`config.mk`:
```
export PLATFORM = ihp-sg13g2
export DESIGN_NAME = msix_intr_gen_flat
export DESIGN_NICKNAME = d
export VERILOG_FILES = /design/src/rtl/misc_pkg.sv /design/src/rtl/msix_pkg.sv /design/src/rtl/msix_intr_gen_if.sv /design/src/rtl/msix_rr_arb.sv /design/src/rtl/msix_intr_gen.sv /design/src/flat_wrapper.sv
export SDC_FILE = /design/constraint.sdc
export NUM_CORES = 1
export LEC_CHECK = 0
export BUFFER_PORTS_ARGS = -buffer_cell sg13g2_buf_2
export CAP_MARGIN = 20
export CORE_MARGIN = 20
export CORE_UTILIZATION = 58
export DETAILED_ROUTE_END_ITERATION = 10
export PLACE_DENSITY = 0.79
export SETUP_SLACK_MARGIN = 0.2
export SLEW_MARGIN = 15
export SYNTH_ARGS = -nofsm -noshare
export SYNTH_HDL_FRONTEND = slang
export SYNTH_HIERARCHICAL = 1
export SYNTH_SLANG_ARGS = --single-unit
```
`constraint.sdc`:
```
create_clock -name clk -period 41 [get_ports clk]
set_input_delay 8.2 -clock clk [delete_from_list [all_inputs] [get_ports clk]]
set_output_delay 8.2 -clock clk [all_outputs]
set_load 0.05 [all_outputs]
```
`src/rtl/misc_pkg.sv`:
```
// +-------------------------------------------------------------------+
// | misc_pkg : shared scalar type aliases                              |
// | Rev 1.0                                                            |
// +-------------------------------------------------------------------+
`default_nettype none

package misc_pkg;
   typedef logic [63:0] U64;
   typedef logic [31:0] U32;
endpackage

`default_nettype wire

```
`src/rtl/msix_pkg.sv`:
```
// +-------------------------------------------------------------------+
// | msix_pkg : MSI-X generator state encoding and vector table entry   |
// | Rev 1.0                                                            |
// +-------------------------------------------------------------------+
`default_nettype none

package msix_pkg;
   import misc_pkg::*;

   typedef enum logic [1:0] {
      IDLE = 2'd0,
      ARB  = 2'd1,
      SEND = 2'd2,
      HOLD = 2'd3
   } msix_state_e;

   typedef struct packed {
      U64   addr;
      U32   data;
      logic mask;
   } msix_vec_t;

   localparam logic MSIX_RST_MASK = 1'b1;
endpackage

`default_nettype wire

```
`src/rtl/msix_intr_gen_if.sv`:
```
// +-------------------------------------------------------------------+
// | msix_intr_gen_if : vector-table config port and message write bus  |
// | Rev 1.0                                                            |
// +-------------------------------------------------------------------+
`default_nettype none

interface msix_intr_gen_if
   import misc_pkg::*;
#(
   parameter int IDX_W = 3
);
   logic             cfg_we;
   logic [IDX_W-1:0] cfg_idx;
   U64               cfg_addr;
   U32               cfg_data;
   logic             cfg_mask;
   logic             wr_valid;
   U64               wr_addr;
   U32               wr_data;
   logic             wr_ready;

   modport master (
      input  cfg_we, cfg_idx, cfg_addr, cfg_data, cfg_mask, wr_ready,
      output wr_valid, wr_addr, wr_data
   );

   modport slave (
      output cfg_we, cfg_idx, cfg_addr, cfg_data, cfg_mask, wr_ready,
      input  wr_valid, wr_addr, wr_data
   );
endinterface

`default_nettype wire

```
`src/rtl/msix_rr_arb.sv`:
```
// +-------------------------------------------------------------------+
// | msix_rr_arb : combinational round-robin pick starting at ptr       |
// | Rev 1.0                                                            |
// +-------------------------------------------------------------------+
`default_nettype none

module msix_rr_arb #(
   parameter int NUM_VEC = 8,
   parameter int IDX_W   = $clog2(NUM_VEC)
) (
   input  logic [NUM_VEC-1:0] req,
   input  logic [IDX_W-1:0]   ptr,
   output logic [IDX_W-1:0]   grant,
   output logic               valid
);
   int idx;

   // Scan from the farthest offset down so the request nearest ptr wins last.
   always_comb begin
      grant = '0;
      valid = 1'b0;
      idx   = 0;
      for (int i = NUM_VEC - 1; i >= 0; i--) begin
         idx = int'(ptr) + i;
         if (idx >= NUM_VEC) idx = idx - NUM_VEC;
         if (req[idx[IDX_W-1:0]]) begin
            grant = idx[IDX_W-1:0];
            valid = 1'b1;
         end
      end
   end
endmodule

`default_nettype wire

```
`src/rtl/msix_intr_gen.sv`:
```
// +-------------------------------------------------------------------+
// | msix_intr_gen : MSI-X vector table, PBA and message write issuer   |
// | Optional macro MSIX_HOLDOFF_EN adds a HOLD gap after each message. |
// | Rev 1.0                                                            |
// +-------------------------------------------------------------------+
`default_nettype none

module msix_intr_gen
   import misc_pkg::*;
   import msix_pkg::*;
#(
   parameter int NUM_VEC = 8,
   parameter int IDX_W   = $clog2(NUM_VEC),
   parameter int HOLDOFF = 16
) (
   input  logic               clk,
   input  logic               rst_n,
   input  logic               msix_en,
   input  logic               func_mask,
   input  logic [NUM_VEC-1:0] intr_req,
   output logic [NUM_VEC-1:0] pba,
   output logic               busy,
   msix_intr_gen_if.master    bus
);
   if (NUM_VEC < 2 || NUM_VEC > 64 || HOLDOFF < 1) begin : g_bad_param
      $error("msix_intr_gen: illegal NUM_VEC or HOLDOFF");
   end

   logic [1:0]         rst_sync;
   logic               rst_i_n;
   msix_vec_t          table_q [NUM_VEC];
   logic [NUM_VEC-1:0] pba_q, pba_nxt, clr_vec, mask_vec, elig_vec, elig_nxt;
   msix_state_e        state, state_nxt;
   logic [IDX_W-1:0]   ptr, pick, arb_grant;
   logic               arb_valid, hs, glb_en;
   U64                 addr_q;
   U32                 data_q;

   // Reset asserts asynchronously but releases on a clock edge.
   always_ff @(posedge clk or negedge rst_n) begin
      if (!rst_n) rst_sync <= 2'b00;
      else        rst_sync <= {rst_sync[0], 1'b1};
   end
   assign rst_i_n = rst_sync[1];

   always_ff @(posedge clk or negedge rst_i_n) begin
      if (!rst_i_n) begin
         for (int i = 0; i < NUM_VEC; i++)
            table_q[i] <= '{addr: '0, data: '0, mask: MSIX_RST_MASK};
      end else if (bus.cfg_we && (32'(bus.cfg_idx) < NUM_VEC)) begin
         table_q[bus.cfg_idx] <= '{addr: bus.cfg_addr & ~64'h3,
                                   data: bus.cfg_data,
                                   mask: bus.cfg_mask};
      end
   end

   for (genvar g = 0; g < NUM_VEC; g++) begin : g_mask
      assign mask_vec[g] = table_q[g].mask;
   end

   assign glb_en = msix_en & ~func_mask;
   assign hs     = (state == SEND) & bus.wr_ready;

   always_comb begin
      clr_vec = '0;
      if (hs) clr_vec[pick] = 1'b1;
   end

   // A new event in the same cycle as its clear keeps the bit set.
   assign pba_nxt  = (pba_q & ~clr_vec) | intr_req;
   assign elig_vec = pba_q   & ~mask_vec & {NUM_VEC{glb_en}};
   assign elig_nxt = pba_nxt & ~mask_vec & {NUM_VEC{glb_en}};

   always_ff @(posedge clk or negedge rst_i_n) begin
      if (!rst_i_n) pba_q <= '0;
      else          pba_q <= pba_nxt;
   end

   msix_rr_arb #(
      .NUM_VEC (NUM_VEC),
      .IDX_W   (IDX_W)
   ) u_arb (
      .req   (elig_vec),
      .ptr   (ptr),
      .grant (arb_grant),
      .valid (arb_valid)
   );

   always_ff @(posedge clk or negedge rst_i_n) begin
      if (!rst_i_n) begin
         addr_q <= '0;
         data_q <= '0;
         pick   <= '0;
         ptr    <= '0;
      end else if (state == ARB && arb_valid) begin
         addr_q <= table_q[arb_grant].addr;
         data_q <= table_q[arb_grant].data;
         pick   <= arb_grant;
         ptr    <= (arb_grant == IDX_W'(NUM_VEC - 1)) ? '0 : arb_grant + 1'b1;
      end
   end

`ifdef MSIX_HOLDOFF_EN
   localparam int HOLD_W = (HOLDOFF > 1) ? $clog2(HOLDOFF) : 1;
   logic [HOLD_W-1:0] hold_cnt;

   always_ff @(posedge clk or negedge rst_i_n) begin
      if (!rst_i_n)                          hold_cnt <= '0;
      else if (hs)                           hold_cnt <= HOLD_W'(HOLDOFF - 1);
      else if (state == HOLD && hold_cnt != '0) hold_cnt <= hold_cnt - 1'b1;
   end
`endif

   always_ff @(posedge clk or negedge rst_i_n) begin
      if (!rst_i_n) state <= IDLE;
      else          state <= state_nxt;
   end

   always_comb begin
      state_nxt = state;
      case (state)
         IDLE: if (|elig_nxt) state_nxt = ARB;
         ARB:  state_nxt = arb_valid ? SEND : IDLE;
         SEND: begin
            if (hs) begin
`ifdef MSIX_HOLDOFF_EN
               state_nxt = HOLD;
`else
               state_nxt = (|elig_nxt) ? ARB : IDLE;
`endif
            end
         end
         HOLD: begin
`ifdef MSIX_HOLDOFF_EN
            if (hold_cnt == '0) state_nxt = IDLE;
`else
            state_nxt = IDLE;
`endif
         end
         default: state_nxt = IDLE;
      endcase
   end

   always_comb begin
      bus.wr_valid = (state == SEND);
      bus.wr_addr  = addr_q;
      bus.wr_data  = data_q;
      busy         = (state != IDLE);
      pba          = pba_q;
   end
endmodule

`default_nettype wire
```
`src/flat_wrapper.sv`:
```
// flat-port wrapper written by rule: the top's interface ports become plain ports
module msix_intr_gen_flat import misc_pkg::*; import msix_pkg::*;
#(
   parameter int NUM_VEC = 8,
   parameter int IDX_W   = $clog2(NUM_VEC),
   parameter int HOLDOFF = 16
)
  (clk, rst_n, msix_en, func_mask, intr_req, pba, busy, bus_cfg_we, bus_cfg_idx, bus_cfg_addr, bus_cfg_data, bus_cfg_mask, bus_wr_ready, bus_wr_valid, bus_wr_addr, bus_wr_data);
  msix_intr_gen_if #(.IDX_W(IDX_W)) bus_i ();
  input  logic clk;
  input  logic rst_n;
  input  logic msix_en;
  input  logic func_mask;
  input  logic [NUM_VEC-1:0] intr_req;
  output logic [NUM_VEC-1:0] pba;
  output logic busy;
  input wire logic [$bits(bus_i.cfg_we)-1:0] bus_cfg_we;
  input wire logic [$bits(bus_i.cfg_idx)-1:0] bus_cfg_idx;
  input wire logic [$bits(bus_i.cfg_addr)-1:0] bus_cfg_addr;
  input wire logic [$bits(bus_i.cfg_data)-1:0] bus_cfg_data;
  input wire logic [$bits(bus_i.cfg_mask)-1:0] bus_cfg_mask;
  input wire logic [$bits(bus_i.wr_ready)-1:0] bus_wr_ready;
  output wire logic [$bits(bus_i.wr_valid)-1:0] bus_wr_valid;
  output wire logic [$bits(bus_i.wr_addr)-1:0] bus_wr_addr;
  output wire logic [$bits(bus_i.wr_data)-1:0] bus_wr_data;
  assign bus_i.cfg_we = bus_cfg_we;
  assign bus_i.cfg_idx = bus_cfg_idx;
  assign bus_i.cfg_addr = bus_cfg_addr;
  assign bus_i.cfg_data = bus_cfg_data;
  assign bus_i.cfg_mask = bus_cfg_mask;
  assign bus_i.wr_ready = bus_wr_ready;
  assign bus_wr_valid = bus_i.wr_valid;
  assign bus_wr_addr = bus_i.wr_addr;
  assign bus_wr_data = bus_i.wr_data;
  msix_intr_gen #(.NUM_VEC(NUM_VEC), .IDX_W(IDX_W), .HOLDOFF(HOLDOFF)) u_core (.clk(clk), .rst_n(rst_n), .msix_en(msix_en), .func_mask(func_mask), .intr_req(intr_req), .pba(pba), .busy(busy), .bus(bus_i));
endmodule
```
=== Yosys cells after proc, flatten, opt, wreduce, memory -nomap -nowiden ===
Cells that the tools add are included.

* Flip-flop bits (word level): 890
* Bits of input ports: 114
* Logic and storage cells: 149

* Add/subtract/negate cells: 16
* Order comparisons: 21
* Equal/unequal tests: 6
* Multiplexer cells: 55
* Bitwise operators: 13
* Reduce and logical (&&, ||, !) cells: 7

{| class="wikitable"
|+ Operator list
! cell !! number
|-
| $bwmux 776 || 1
|-
| $bmux 97 s3 || 1
|-
| $demux 97 s3 || 1
|-
| $mux 97 || 3
|-
| $mux 3 || 17
|-
| $and 8x8->8 || 5
|-
| $ge 4x4->1 const B || 9
|-
| $lt 3x4->1 const B || 9
|-
| $bmux 1 s3 || 8
|-
| $sub 3x1->3 const B || 8
|-
| $mux 1 || 18
|-
| $add 3x3->4 const B || 4
|-
| $not 8->8 || 2
|-
| $add 3x2->4 const B || 2
|-
| $mux 8 || 1
|-
| $not 3->4 || 2
|-
| $or 8x8->8 || 1
|-
| $pmux 2 s4 || 1
|-
| $reduce_or 8->1 || 1
|-
| $mux 2 || 3
|-
| $add 3x1->4 const B || 1
|-
| $eq 2x2->1 const B || 2
|-
| $ge 3x4->1 const B || 1
|-
| $lt 4x1->1 const B || 1
|-
| other kinds (12) || 16
|}

=== Longest topological paths before layout ===
Gate-level depths: netlist of run 1.

* Word-level depth: 17
* Mapped depth: 17
* Gate-level depth less buffers: 12

=== By module ===
The synthesis of run 1 kept the hierarchy.

{| class="wikitable"
|+ Modules (own cells, without submodules)
! module !! instances !! cells each !! area each (um^2) !! sequential area each (um^2)
|-
| msix_intr_gen || 1 || 2578 || 72804.6 || 42718.2
|-
| msix_rr_arb || 1 || 141 || 1979.2 || 0.0
|}

=== Worst setup path before layout of run 1 ===
No wires, ideal clock.

* Path type: input port to flip-flop
* From: in msix_en
* To: reg u_core.addr_q[33] (netlist: u_core/bus.wr_addr[33])
* Setup time: 126 ps
* Arrival: 10104 ps
* Data required time: 40874 ps
* Slack: 30769 ps
* Stages on the path: 17
* Path through: nor2b_1 -> buf_1 -> and3_1 -> buf_2 -> mux4_1 -> or2_1 -> nand2_1 -> a21o_1 -> nand2b_1 -> o21ai_1 -> buf_16 -> buf_16 -> buf_16 -> mux4_1 -> nor2b_1 -> a21oi_1 -> o21ai_1

* Word-level cells in the longest chain between the ends: 16
* Elaborated cells between the ends (all ways): 39
* Classes of those cells: mux (35); bitwise (3); reduce/logical (1)

{| class="wikitable"
|+ Ends and longest elaborated chain
! element !! RTL line !! source
|-
| start: declaration || flat_wrapper.sv:12 || <nowiki>input logic msix_en;</nowiki>
|-
| $and 1x1->1 * || msix_intr_gen.sv:61 || <nowiki>assign glb_en = msix_en & ~func_mask;</nowiki>
|-
| $and 8x8->8 * || msix_intr_gen.sv:71 || <nowiki>assign elig_vec = pba_q & ~mask_vec & {NUM_VEC{glb_en}};</nowiki>
|-
| via u_core.elig_vec[4] || msix_intr_gen.sv:32 || <nowiki>logic [NUM_VEC-1:0] pba_q, pba_nxt, clr_vec, mask_vec, elig_vec, elig_nxt;</nowiki>
|-
| $bmux 1 s3 || msix_rr_arb.sv:26 || <nowiki>if (req[idx[IDX_W-1:0]]) begin</nowiki>
|-
| $mux 1 (implied by the code) || msix_rr_arb.sv:26 ||
|-
| $mux 3 (7 in series) || msix_rr_arb.sv:26 ||
|-
| $mux 3 * || msix_rr_arb.sv:26 ||
|-
| via u_core.arb_grant[0] || msix_intr_gen.sv:34 || <nowiki>logic [IDX_W-1:0] ptr, pick, arb_grant;</nowiki>
|-
| $not 3->4 (implied by the code) * || msix_intr_gen.sv:96 || <nowiki>addr_q <= table_q[arb_grant].addr;</nowiki>
|-
| $bmux 97 s3 * || msix_intr_gen.sv:96 ||
|-
| $mux 97 (implied by the code) * (2 in series) || msix_intr_gen.sv:96 ||
|-
| end signal: assignment || msix_intr_gen.sv:96 ||
|-
| end: declaration || msix_intr_gen.sv:36 || <nowiki>U64 addr_q;</nowiki>
|}

The timed path passes the listed nets; every way through them passes the cells marked *. The select of a mux whose other input is x is not followed.
A chain may end at the register's enable or synchronous reset.

=== Worst setup path in the final report of run 1 ===
* From: in msix_en
* To: reg u_core.addr_q[8] (netlist: u_core/bus.wr_addr[8])

The elaborated chain is that of the path after synthesis.

==> reports/qor.yml, run 1 <==
status: "finished, violations left"
violations: "max-fanout violations"
ys_ff_latch: 872
mostFrequentLayoutCell: "dfrbpq_1"
mostFrequentLayoutCells: "872 x dfrbpq_1, 772 x mux2_1, 403 x buf_1"
portBuffers: 215
drive_gt1_share_pct: 11.3
drt_pass1_iterations: 5
nWellTaps: 0
postCtsSetupBuffers: 0
yosysWarnings: 5
path_class: "in -> reg"
avgSynthCellArea_um2: 27.5
maxCapViolations: 0
ant_nets: 0
die_h_um: 399
hold_start: "u_core/rst_sync[0]$_DFF_PN0_"
r2r_slack_ns: 36.53
clk_latency_ns: 0.36
first_iter_violations: 1147
drc: 0
startpoint: "msix_en"
fin_skew_ns: 0.00673
final.period_utilization_pct: 29.9
finalHoldViolations: 0
grt_pass1_vias: 25500
grt_overflow_total: 0
slew_headroom_pct: 64.4
reg2reg_from: "u_core/ptr[1]$_DFFE_PN0P_"
ys_seq_area_share_pct: 57.1
cts.sinks: 872
start_kind: "input pin"
syn2layout_area_growth_pct: 7.31
antenna_found_initial: 0
rows: 94
wl_per_cell_um: 41.0
grt_pass1_wl_um: 199000
total_power_mw: 3.42
synthDistinctLibCells: 38
critical_path_required_ns: 41.23
setup_viol: 0
gp_congestion: 0.521
worst_pin_slew_ns: 0.892
clock.fmax_ghz: 0.0816
cts_hold_repair.buffers: 0
track_usage_pct: 10.4
synth_area_leader_cell: "dfrbpq_1"
grt_max_degree: 17
power_leakage_nw: 3640
synth_top_cell_area_share_pct: 57.1
ir_drop_v: 0.000898
clockBufferDepth: 3
slew_viol_final: 0
wl_um: 130000
reg2reg_to: "u_core/bus.wr_addr[51]$_DFFE_PN0P_"
die_x_um: 399
cp-end-kind: "register"
tns_ns: 0
pin_count: 220
cts_made_buffers: 126
rsz0062_at_grt: "false"
synthTopCellsByArea: "dfrbpq_1 57%, mux2_1 19%, mux4_1 10%"
crit_arrival_ns: 12.48
cts_tree: "done"
cts-root-buf: "buf_16"
period_minus_slack_ns: 12.25
cp_max_fo: 8
vias: 23600
r2r_cells: 18
synth_cells: 2719
cts_resized: 0
drv_fanout: 1
nNetsFinal: 3283
crit_end: "u_core/bus.wr_addr[8]$_DFFE_PN0P_"
dp_hpwl_um: 95700
dieArea_um2: 159000
syn-cell-area_um2: 74800
min_path_type: "reg -> reg"
htreeDepth: 4
p_per_area_nw_per_um2: 42.6
core_um2: 127000
clk_pin_slew_worst_paths_ns: 0.03
routed_via_density: 7.43
n_antenna_cell: 0
start_util_pct: 58.7
[final cells by class]
type / instances / area [um^2]
multi-input combinational: 1537 / 26700
sequential: 872 / 42700
fill: 5439 / 47200
inverter: 11 / 72.6
tie: 3 / 21.8
clock buffer: 129 / 5850
timing repair buffer: 618 / 4880
[kinds of logic after synthesis]
logic type,synth area share [%]
mux,28.9
flops,57.1
buf+inv,7.15
simple gates,3.39
compound gates,3.33
xor+xnor,0.0970
other cells,0.0194
[layer usage]
metal,vias to the layer above,wire (um),track usage [%]
Metal1,11700,-,-
Metal2,11500,69300,25.7
Metal3,409,57800,16.7
Metal4,4,2970,0.184
Metal5,-,33,0
[sequential cells by signal, summed over array words and instances, names as in the netlist]
name,count
u_core/table_q,752
u_core/bus.wr_addr,62
u_core/bus.wr_data,32
u_core/mask_vec,8
u_core/pba,8
u_core/pick,3
u_core/ptr,3
u_core/rst_sync,2
u_core/state,2
[through the flow]
stage	cell area, um^2	hold WS (ns)	std cells	setup slack [ns]	utilization [%]
final	80200	0.191	3170	28.75	63.0
after global routing	80200	0.203	3170	28.52	63.0
after CTS	80200	0.192	3170	28.79	63.0
after detailed placement	74400	0.187	3041	28.35	58.4
after global placement	74400	0.186	3041	28.35	58.4
after floorplan	74800	0.184	2720	26.07	-
[synth_stat cells (all sizes together)]
cell and instances:
xnor2 2, a21o 14, o21ai 129, a21oi 110, inv 11, and2 1, and3 11, nand2 117
nand3b 1, tiehi 1, dfrbpq 872, tielo 1, or2 3, a221oi 4, nor4 4, mux4 198
xor2 3, nor3 8, nand2b 15, nand4 1, mux2 775, nor2 26, a22oi 8, buf 297
nand3 4, nor2b 99, or3 4
[how the worst min path moves through the flow]
stage / endpoint / slack [ns] / depth (start not counted)
4_1_cts: u_core/rst_sync[1]$_DFF_PN0_ / 0.19 / 0
2_1_floorplan: u_core/rst_sync[1]$_DFF_PN0_ / 0.18 / 0
5_1_grt: u_core/rst_sync[1]$_DFF_PN0_ / 0.20 / 0
6_report: u_core/rst_sync[1]$_DFF_PN0_ / 0.19 / 0
3_5_place_dp: u_core/rst_sync[1]$_DFF_PN0_ / 0.19 / 0
3_3_place_gp: u_core/rst_sync[1]$_DFF_PN0_ / 0.19 / 0
[where the power goes]
group / switching (mW) / internal (mW) / total [mW]
clock: 0.240 / 0.456 / 0.699
combinational: 0.556 / 0.680 / 1.24
sequential: 0.0719 / 1.41 / 1.48
total: 0.869 / 2.54 / 3.42
[critical path: stages]
cell      delay (ns)
buf_2           0.05
nor2b_1         0.18
buf_1           0.21
and3_1          0.19
buf_1           0.19
mux4_1          0.24
nand2b_1        0.09
nand2_1         0.10
a21o_1          0.15
nand2b_1        0.09
o21ai_1         0.28
buf_1           0.34
buf_1           0.40
buf_1           0.40
buf_1           0.41
buf_1           0.35
mux4_1          0.30
nor2b_1         0.08
a21oi_1         0.14
o21ai_1         0.08
Note: power is estimated with default switching activity, not from simulation.
==> inputs of run 2 (changes only) <==
CORE_UTILIZATION = 55   (was 58)
clock period = 11.2 ns   (was 41 ns; I/O delays follow)
==> run 2 against run 1 <==
Compared with the run above:
- the flow still finishes with violations (max-fanout violations)
- register-to-register slack worse by 30 ns
- highest routed layer unchanged
- critical path depth unchanged
- global-route usage down 0.36 points
- wire length up 1.1%
- clock power rose to 3.7 times the previous value
- critical path type unchanged
- largest cell class unchanged
- combinational power rose to 3.7 times the previous value
- sequential power rose to 3.7 times the previous value
==> reports/qor.yml, run 2 (same netlist as run 1, synthesis figures left out) <==
status: "finished, violations left"
violations: "max-fanout violations"
rsz0062_at_grt: "false"
worst_path_max_delay_cell: "buf_1"
die_h_um: 409
nWellTaps: 0
drv_fanout: 1
gp_congestion: 0.524
hold_start: "u_core/rst_sync[0]$_DFF_PN0_"
mostFrequentLayoutCells: "871 x dfrbpq_1, 772 x mux2_1, 393 x buf_1"
die_x_um: 409
maxCapViolations: 0
slew_headroom_pct: 67.3
clock_power_share_pct: 20.4
start_util_pct: 56.0
path_class: "in -> reg"
p_switching_mw: 3.19
grt_overflow_total: 0
final_util_pct: 60.0
mostFrequentLayoutCell: "dfrbpq_1"
wl_per_cell_um: 41.6
cp-end-kind: "register"
first_iter_violations: 1017
final.period_utilization_pct: 54.3
total_power_mw: 12.5
cts_tree: "done"
reg2reg_from: "u_core/ptr[1]$_DFFE_PN0P_"
cts_hold_repair.buffers: 0
seqPwrFrac_pct: 43.4
grt_pass1_vias: 25700
critPathMaxStageDelay_ns: 0.39
core_um2: 134000
cp_max_fo: 8
largest_register: "u_core/table_q"
grt_pass1_wl_um: 200000
power.internal_mw: 9.31
place_area_um2: 74300
clockBufferDepth: 3
setup_ws_ns: 5.11
dieArea_um2: 167000
grt_max_degree: 17
fin_skew_ns: 0.00903
dpl.cell_count: 3031
drc: 0
finalHoldViolations: 0
ant_nets: 0
routed_via_density: 7.40
stdcell_count: 3160
dp_slack_ns: 4.74
htreeDepth: 4
rows: 96
n_antenna_cell: 0
clk_latency_ns: 0.35
tns_ns: 0
syn2layout_area_growth_pct: 7.21
r2r_slack_ns: 6.68
setup_viol: 0
clk_pin_slew_worst_paths_ns: 0.03
drive_gt1_share_pct: 11.3
largest_reg_flops: 752
antenna_found_initial: 2
swShare_pct: 25.5
min_path_type: "reg -> reg"
cts.sinks: 872
slew_viol_final: 0
finalInstanceArea_um2: 80200
crit_arrival_ns: 6.31
drt_pass1_iterations: 5
critical_path_required_ns: 11.43
nNetsFinal: 3273
track_usage_pct: 10.1
cts-root-buf: "buf_16"
cts_made_buffers: 126
fin_hold_ws_ns: 0.204
wl_um: 132000
portBuffers: 215
ir_drop_v: 0.00207
p_per_area_nw_per_um2: 156
worst_pin_slew_ns: 0.820
reg2reg_to: "u_core/bus.wr_data[11]$_DFFE_PN0P_"
combPwrFrac_pct: 36.2
holdPathEnd: "u_core/rst_sync[1]$_DFF_PN0_"
power_leakage_nw: 4040
startpoint: "msix_en"
r2r_cells: 18
crit_path_cell_trace: "buf_2 > nor2b_1 > buf_1 > and3_1 > buf_1 > mux4_1 > nand2b_1 > nand2_1 > a21o_1 > nand2b_1 > o21ai_1 > buf_1 > buf_1 > buf_1 > buf_1 > buf_1 > mux4_1 > nor2b_1 > a21oi_1 > o21ai_1"
clock.fmax_ghz: 0.164
pin_count: 220
dp_hpwl_um: 96400
start_kind: "input pin"
crit_top_cell: "buf_1"
period_minus_slack_ns: 6.09
vias: 23400
holdPathStages: 0
postCtsSetupBuffers: 0
cts_resized: 0
-- run 2: worst max-delay path by stage --
stage | endpoint | slack [ns]
final | u_core/bus.wr_data[11]$_DFFE_PN0P_ | 5.11
after global routing | u_core/bus.wr_data[9]$_DFFE_PN0P_ | 4.84
after CTS | u_core/bus.wr_data[11]$_DFFE_PN0P_ | 5.17
after detailed placement | u_core/bus.wr_data[11]$_DFFE_PN0P_ | 4.74
after global placement | u_core/bus.wr_data[11]$_DFFE_PN0P_ | 4.84
after floorplan | u_core/bus.wr_addr[10]$_DFFE_PN0P_ | 3.50
-- run 2: layer usage --
layer / up-vias / routed length [um] / global-route usage, %
Metal1: 11600 / - / -
Metal2: 11500 / 71700 / 24.9
Metal3: 322 / 57900 / 16.0
Metal4: 4 / 1950 / 0.161
Metal5: - / 24 / 0
-- run 2: layout make-up --
| class | count | area [um^2] |
|---|---|---|
| Clock buffer | 129 | 5850 |
| Fill cell | 5923 | 53400 |
| Inverter | 11 | 72.6 |
| Multi-Input combinational cell | 1537 | 26700 |
| Sequential cell | 872 | 42700 |
| Tie cell | 3 | 21.8 |
| Timing Repair Buffer | 608 | 4800 |
-- run 2: worst max-delay path: cells and delay by family --
kind | cells | cell delay [ns]
AOI/OAI and AO/OA | 4 | 0.48
buffers and inverters | 8 | 2.25
muxes | 2 | 0.54
and+or+nand+nor | 6 | 0.79
-- run 2: power groups by stage --
stage,sequential (mW),combinational [mW],clock [mW]
floorplan,5.71,3.64,0
global placement,5.40,4.43,0
detailed placement,5.45,4.51,0
CTS,5.42,4.54,2.57
global route,5.47,4.81,2.67
finish,5.42,4.53,2.56
==> inputs of run 3 (changes only) <==
CORE_UTILIZATION = 58   (was 55)
clock period = 6.34 ns   (was 11.2 ns; I/O delays follow)
==> run 3 against run 2 <==
Compared with the run above:
- the flow still finishes with violations (max-fanout violations)
- wire length fell by 1.3%
- largest power group unchanged
- register-to-register slack got worse by 4.0 ns
- non-clock buffer count rose by 13
- utilization rose by 3.0 points
- sequential power rose by 77%
- final cell count rose by 0.41%
- critical path depth fell by 2
==> reports/qor.yml, run 3 (same netlist as run 1, synthesis figures left out) <==
status: "finished, violations left"
violations: "max-fanout violations"
crit_path_cell_trace: "buf_2 > nor2b_1 > buf_1 > and3_1 > buf_1 > mux4_1 > nand2b_1 > nand2_1 > a21o_1 > nand2b_1 > o21ai_1 > buf_4 > buf_2 > buf_1 > mux4_1 > nor2b_1 > a21oi_1 > o21ai_1"
worst_path_max_delay_cell: "o21ai_1"
total_power_mw: 22.1
metal3_usage_pct: 16.5
grt_pass1_vias: 25700
rsz0062_at_grt: "false"
n_antenna_cell: 0
nNetsFinal: 3286
grt_pass1_wl_um: 199000
mostFrequentLayoutCell: "dfrbpq_1"
path_class: "in -> reg"
drc: 0
wl_metal4_um: 2280
finalHoldViolations: 0
clk_pin_slew_worst_paths_ns: 0.03
grt_overflow_total: 0
start_kind: "input pin"
wl_per_cell_um: 40.9
vias: 23600
cts_made_buffers: 126
min_path_type: "reg -> reg"
largest_register: "u_core/table_q"
first_iter_violations: 1032
die_x_um: 399
crit_top_cell: "buf_1"
wl_um: 130000
tns_ns: 0
start_util_pct: 58.7
htreeDepth: 4
routed_via_density: 7.43
grt_util_metal4_pct: 0.0158
grt_max_degree: 17
final_util_pct: 63.0
nWellTaps: 0
dp_hpwl_um: 95900
cp_max_fo: 8
cp-end-kind: "register"
fin_hold_ws_ns: 0.191
cts-root-buf: "buf_16"
clockBufferDepth: 3
clock.fmax_ghz: 0.223
p_per_area_nw_per_um2: 275
track_usage_pct: 10.5
crit_arrival_ns: 4.72
largest_reg_flops: 752
mostFrequentLayoutCells: "871 x dfrbpq_1, 772 x mux2_1, 388 x buf_1"
dpl.cell_count: 3044
power_leakage_nw: 3640
clk_latency_ns: 0.36
setup_viol: 0
period_minus_slack_ns: 4.49
grt.metal2_usage_pct: 26.2
maxCapViolations: 0
worst_pin_slew_ns: 0.671
pin_count: 220
busiest_layer: "Metal2"
drt-metal2-wl_um: 70900
postCtsSetupBuffers: 0
final.period_utilization_pct: 70.8
crit_family: "buffers and inverters"
syn2layout_area_growth_pct: 7.39
slew_headroom_pct: 73.2
stdcell_count: 3173
cts_tree: "done"
ir_drop_v: 0.00542
drive_gt1_share_pct: 11.8
gp_congestion: 0.517
critical_path_required_ns: 6.57
die_h_um: 399
critPathMaxStageDelay_ns: 0.38
rows: 94
cts_hold_repair.buffers: 0
cts_resized: 0
portBuffers: 215
antenna_found_initial: 0
wl_metal3_um: 56700
slew_viol_final: 0
fin_skew_ns: 0.0120
drv_fanout: 1
core_um2: 127000
cp_num_buf_inv: 6
drt_pass1_iterations: 4
ant_nets: 0
dieArea_um2: 159000
cts.sinks: 872
## run 3: worst paths after layout
kind / slack (ns) / to / cells after the start / from
max: 1.85 / u_core/bus.wr_addr[16]$_DFFE_PN0P_ / 18 / msix_en
min: 0.19 / u_core/rst_sync[1]$_DFF_PN0_ / 0 / u_core/rst_sync[0]$_DFF_PN0_
max reg2reg: 2.68 / u_core/bus.wr_addr[16]$_DFFE_PN0P_ / 15 / u_core/ptr[1]$_DFFE_PN0P_
min reg2reg: 0.19 / u_core/rst_sync[1]$_DFF_PN0_ / 0 / u_core/rst_sync[0]$_DFF_PN0_
max in group asynchronous: 4.25 / u_core/table_q[23]$_DFFE_PN0P_ / 7 / u_core/rst_sync[1]$_DFF_PN0_
min in group asynchronous: 0.53 / u_core/table_q[67]$_DFFE_PN0P_ / 1 / u_core/rst_sync[1]$_DFF_PN0_
## run 3: stage by stage
step                      worst slack, ns  instance area (um^2)
after floorplan                     -1.36                 74800
after global placement               1.48                 74500
after detailed placement             1.49                 74500
after CTS                            1.91                 80300
after global routing                 1.62                 80300
final                                1.85                 80300
## run 3: area by class of cell
type / count / area (um^2)
repair buffers: 621 / 4940
fillers: 5415 / 47100
tie cells: 3 / 21.8
flip-flops and latches: 872 / 42700
multi-input cells: 1537 / 26700
inverters: 11 / 72.6
clock buffers: 129 / 5850
## run 3: routing by layer
layer,part of all wire (%),vias up
Metal5,0.012,-
Metal3,44,364
Metal1,-,11700
Metal2,55,11500
Metal4,1.8,3
## run 3: power breakdown
group	internal [mW]	switching [mW]
Combinational	4.43	3.56
Sequential	9.11	0.477
Clock	2.95	1.56
Total	16.5	5.60
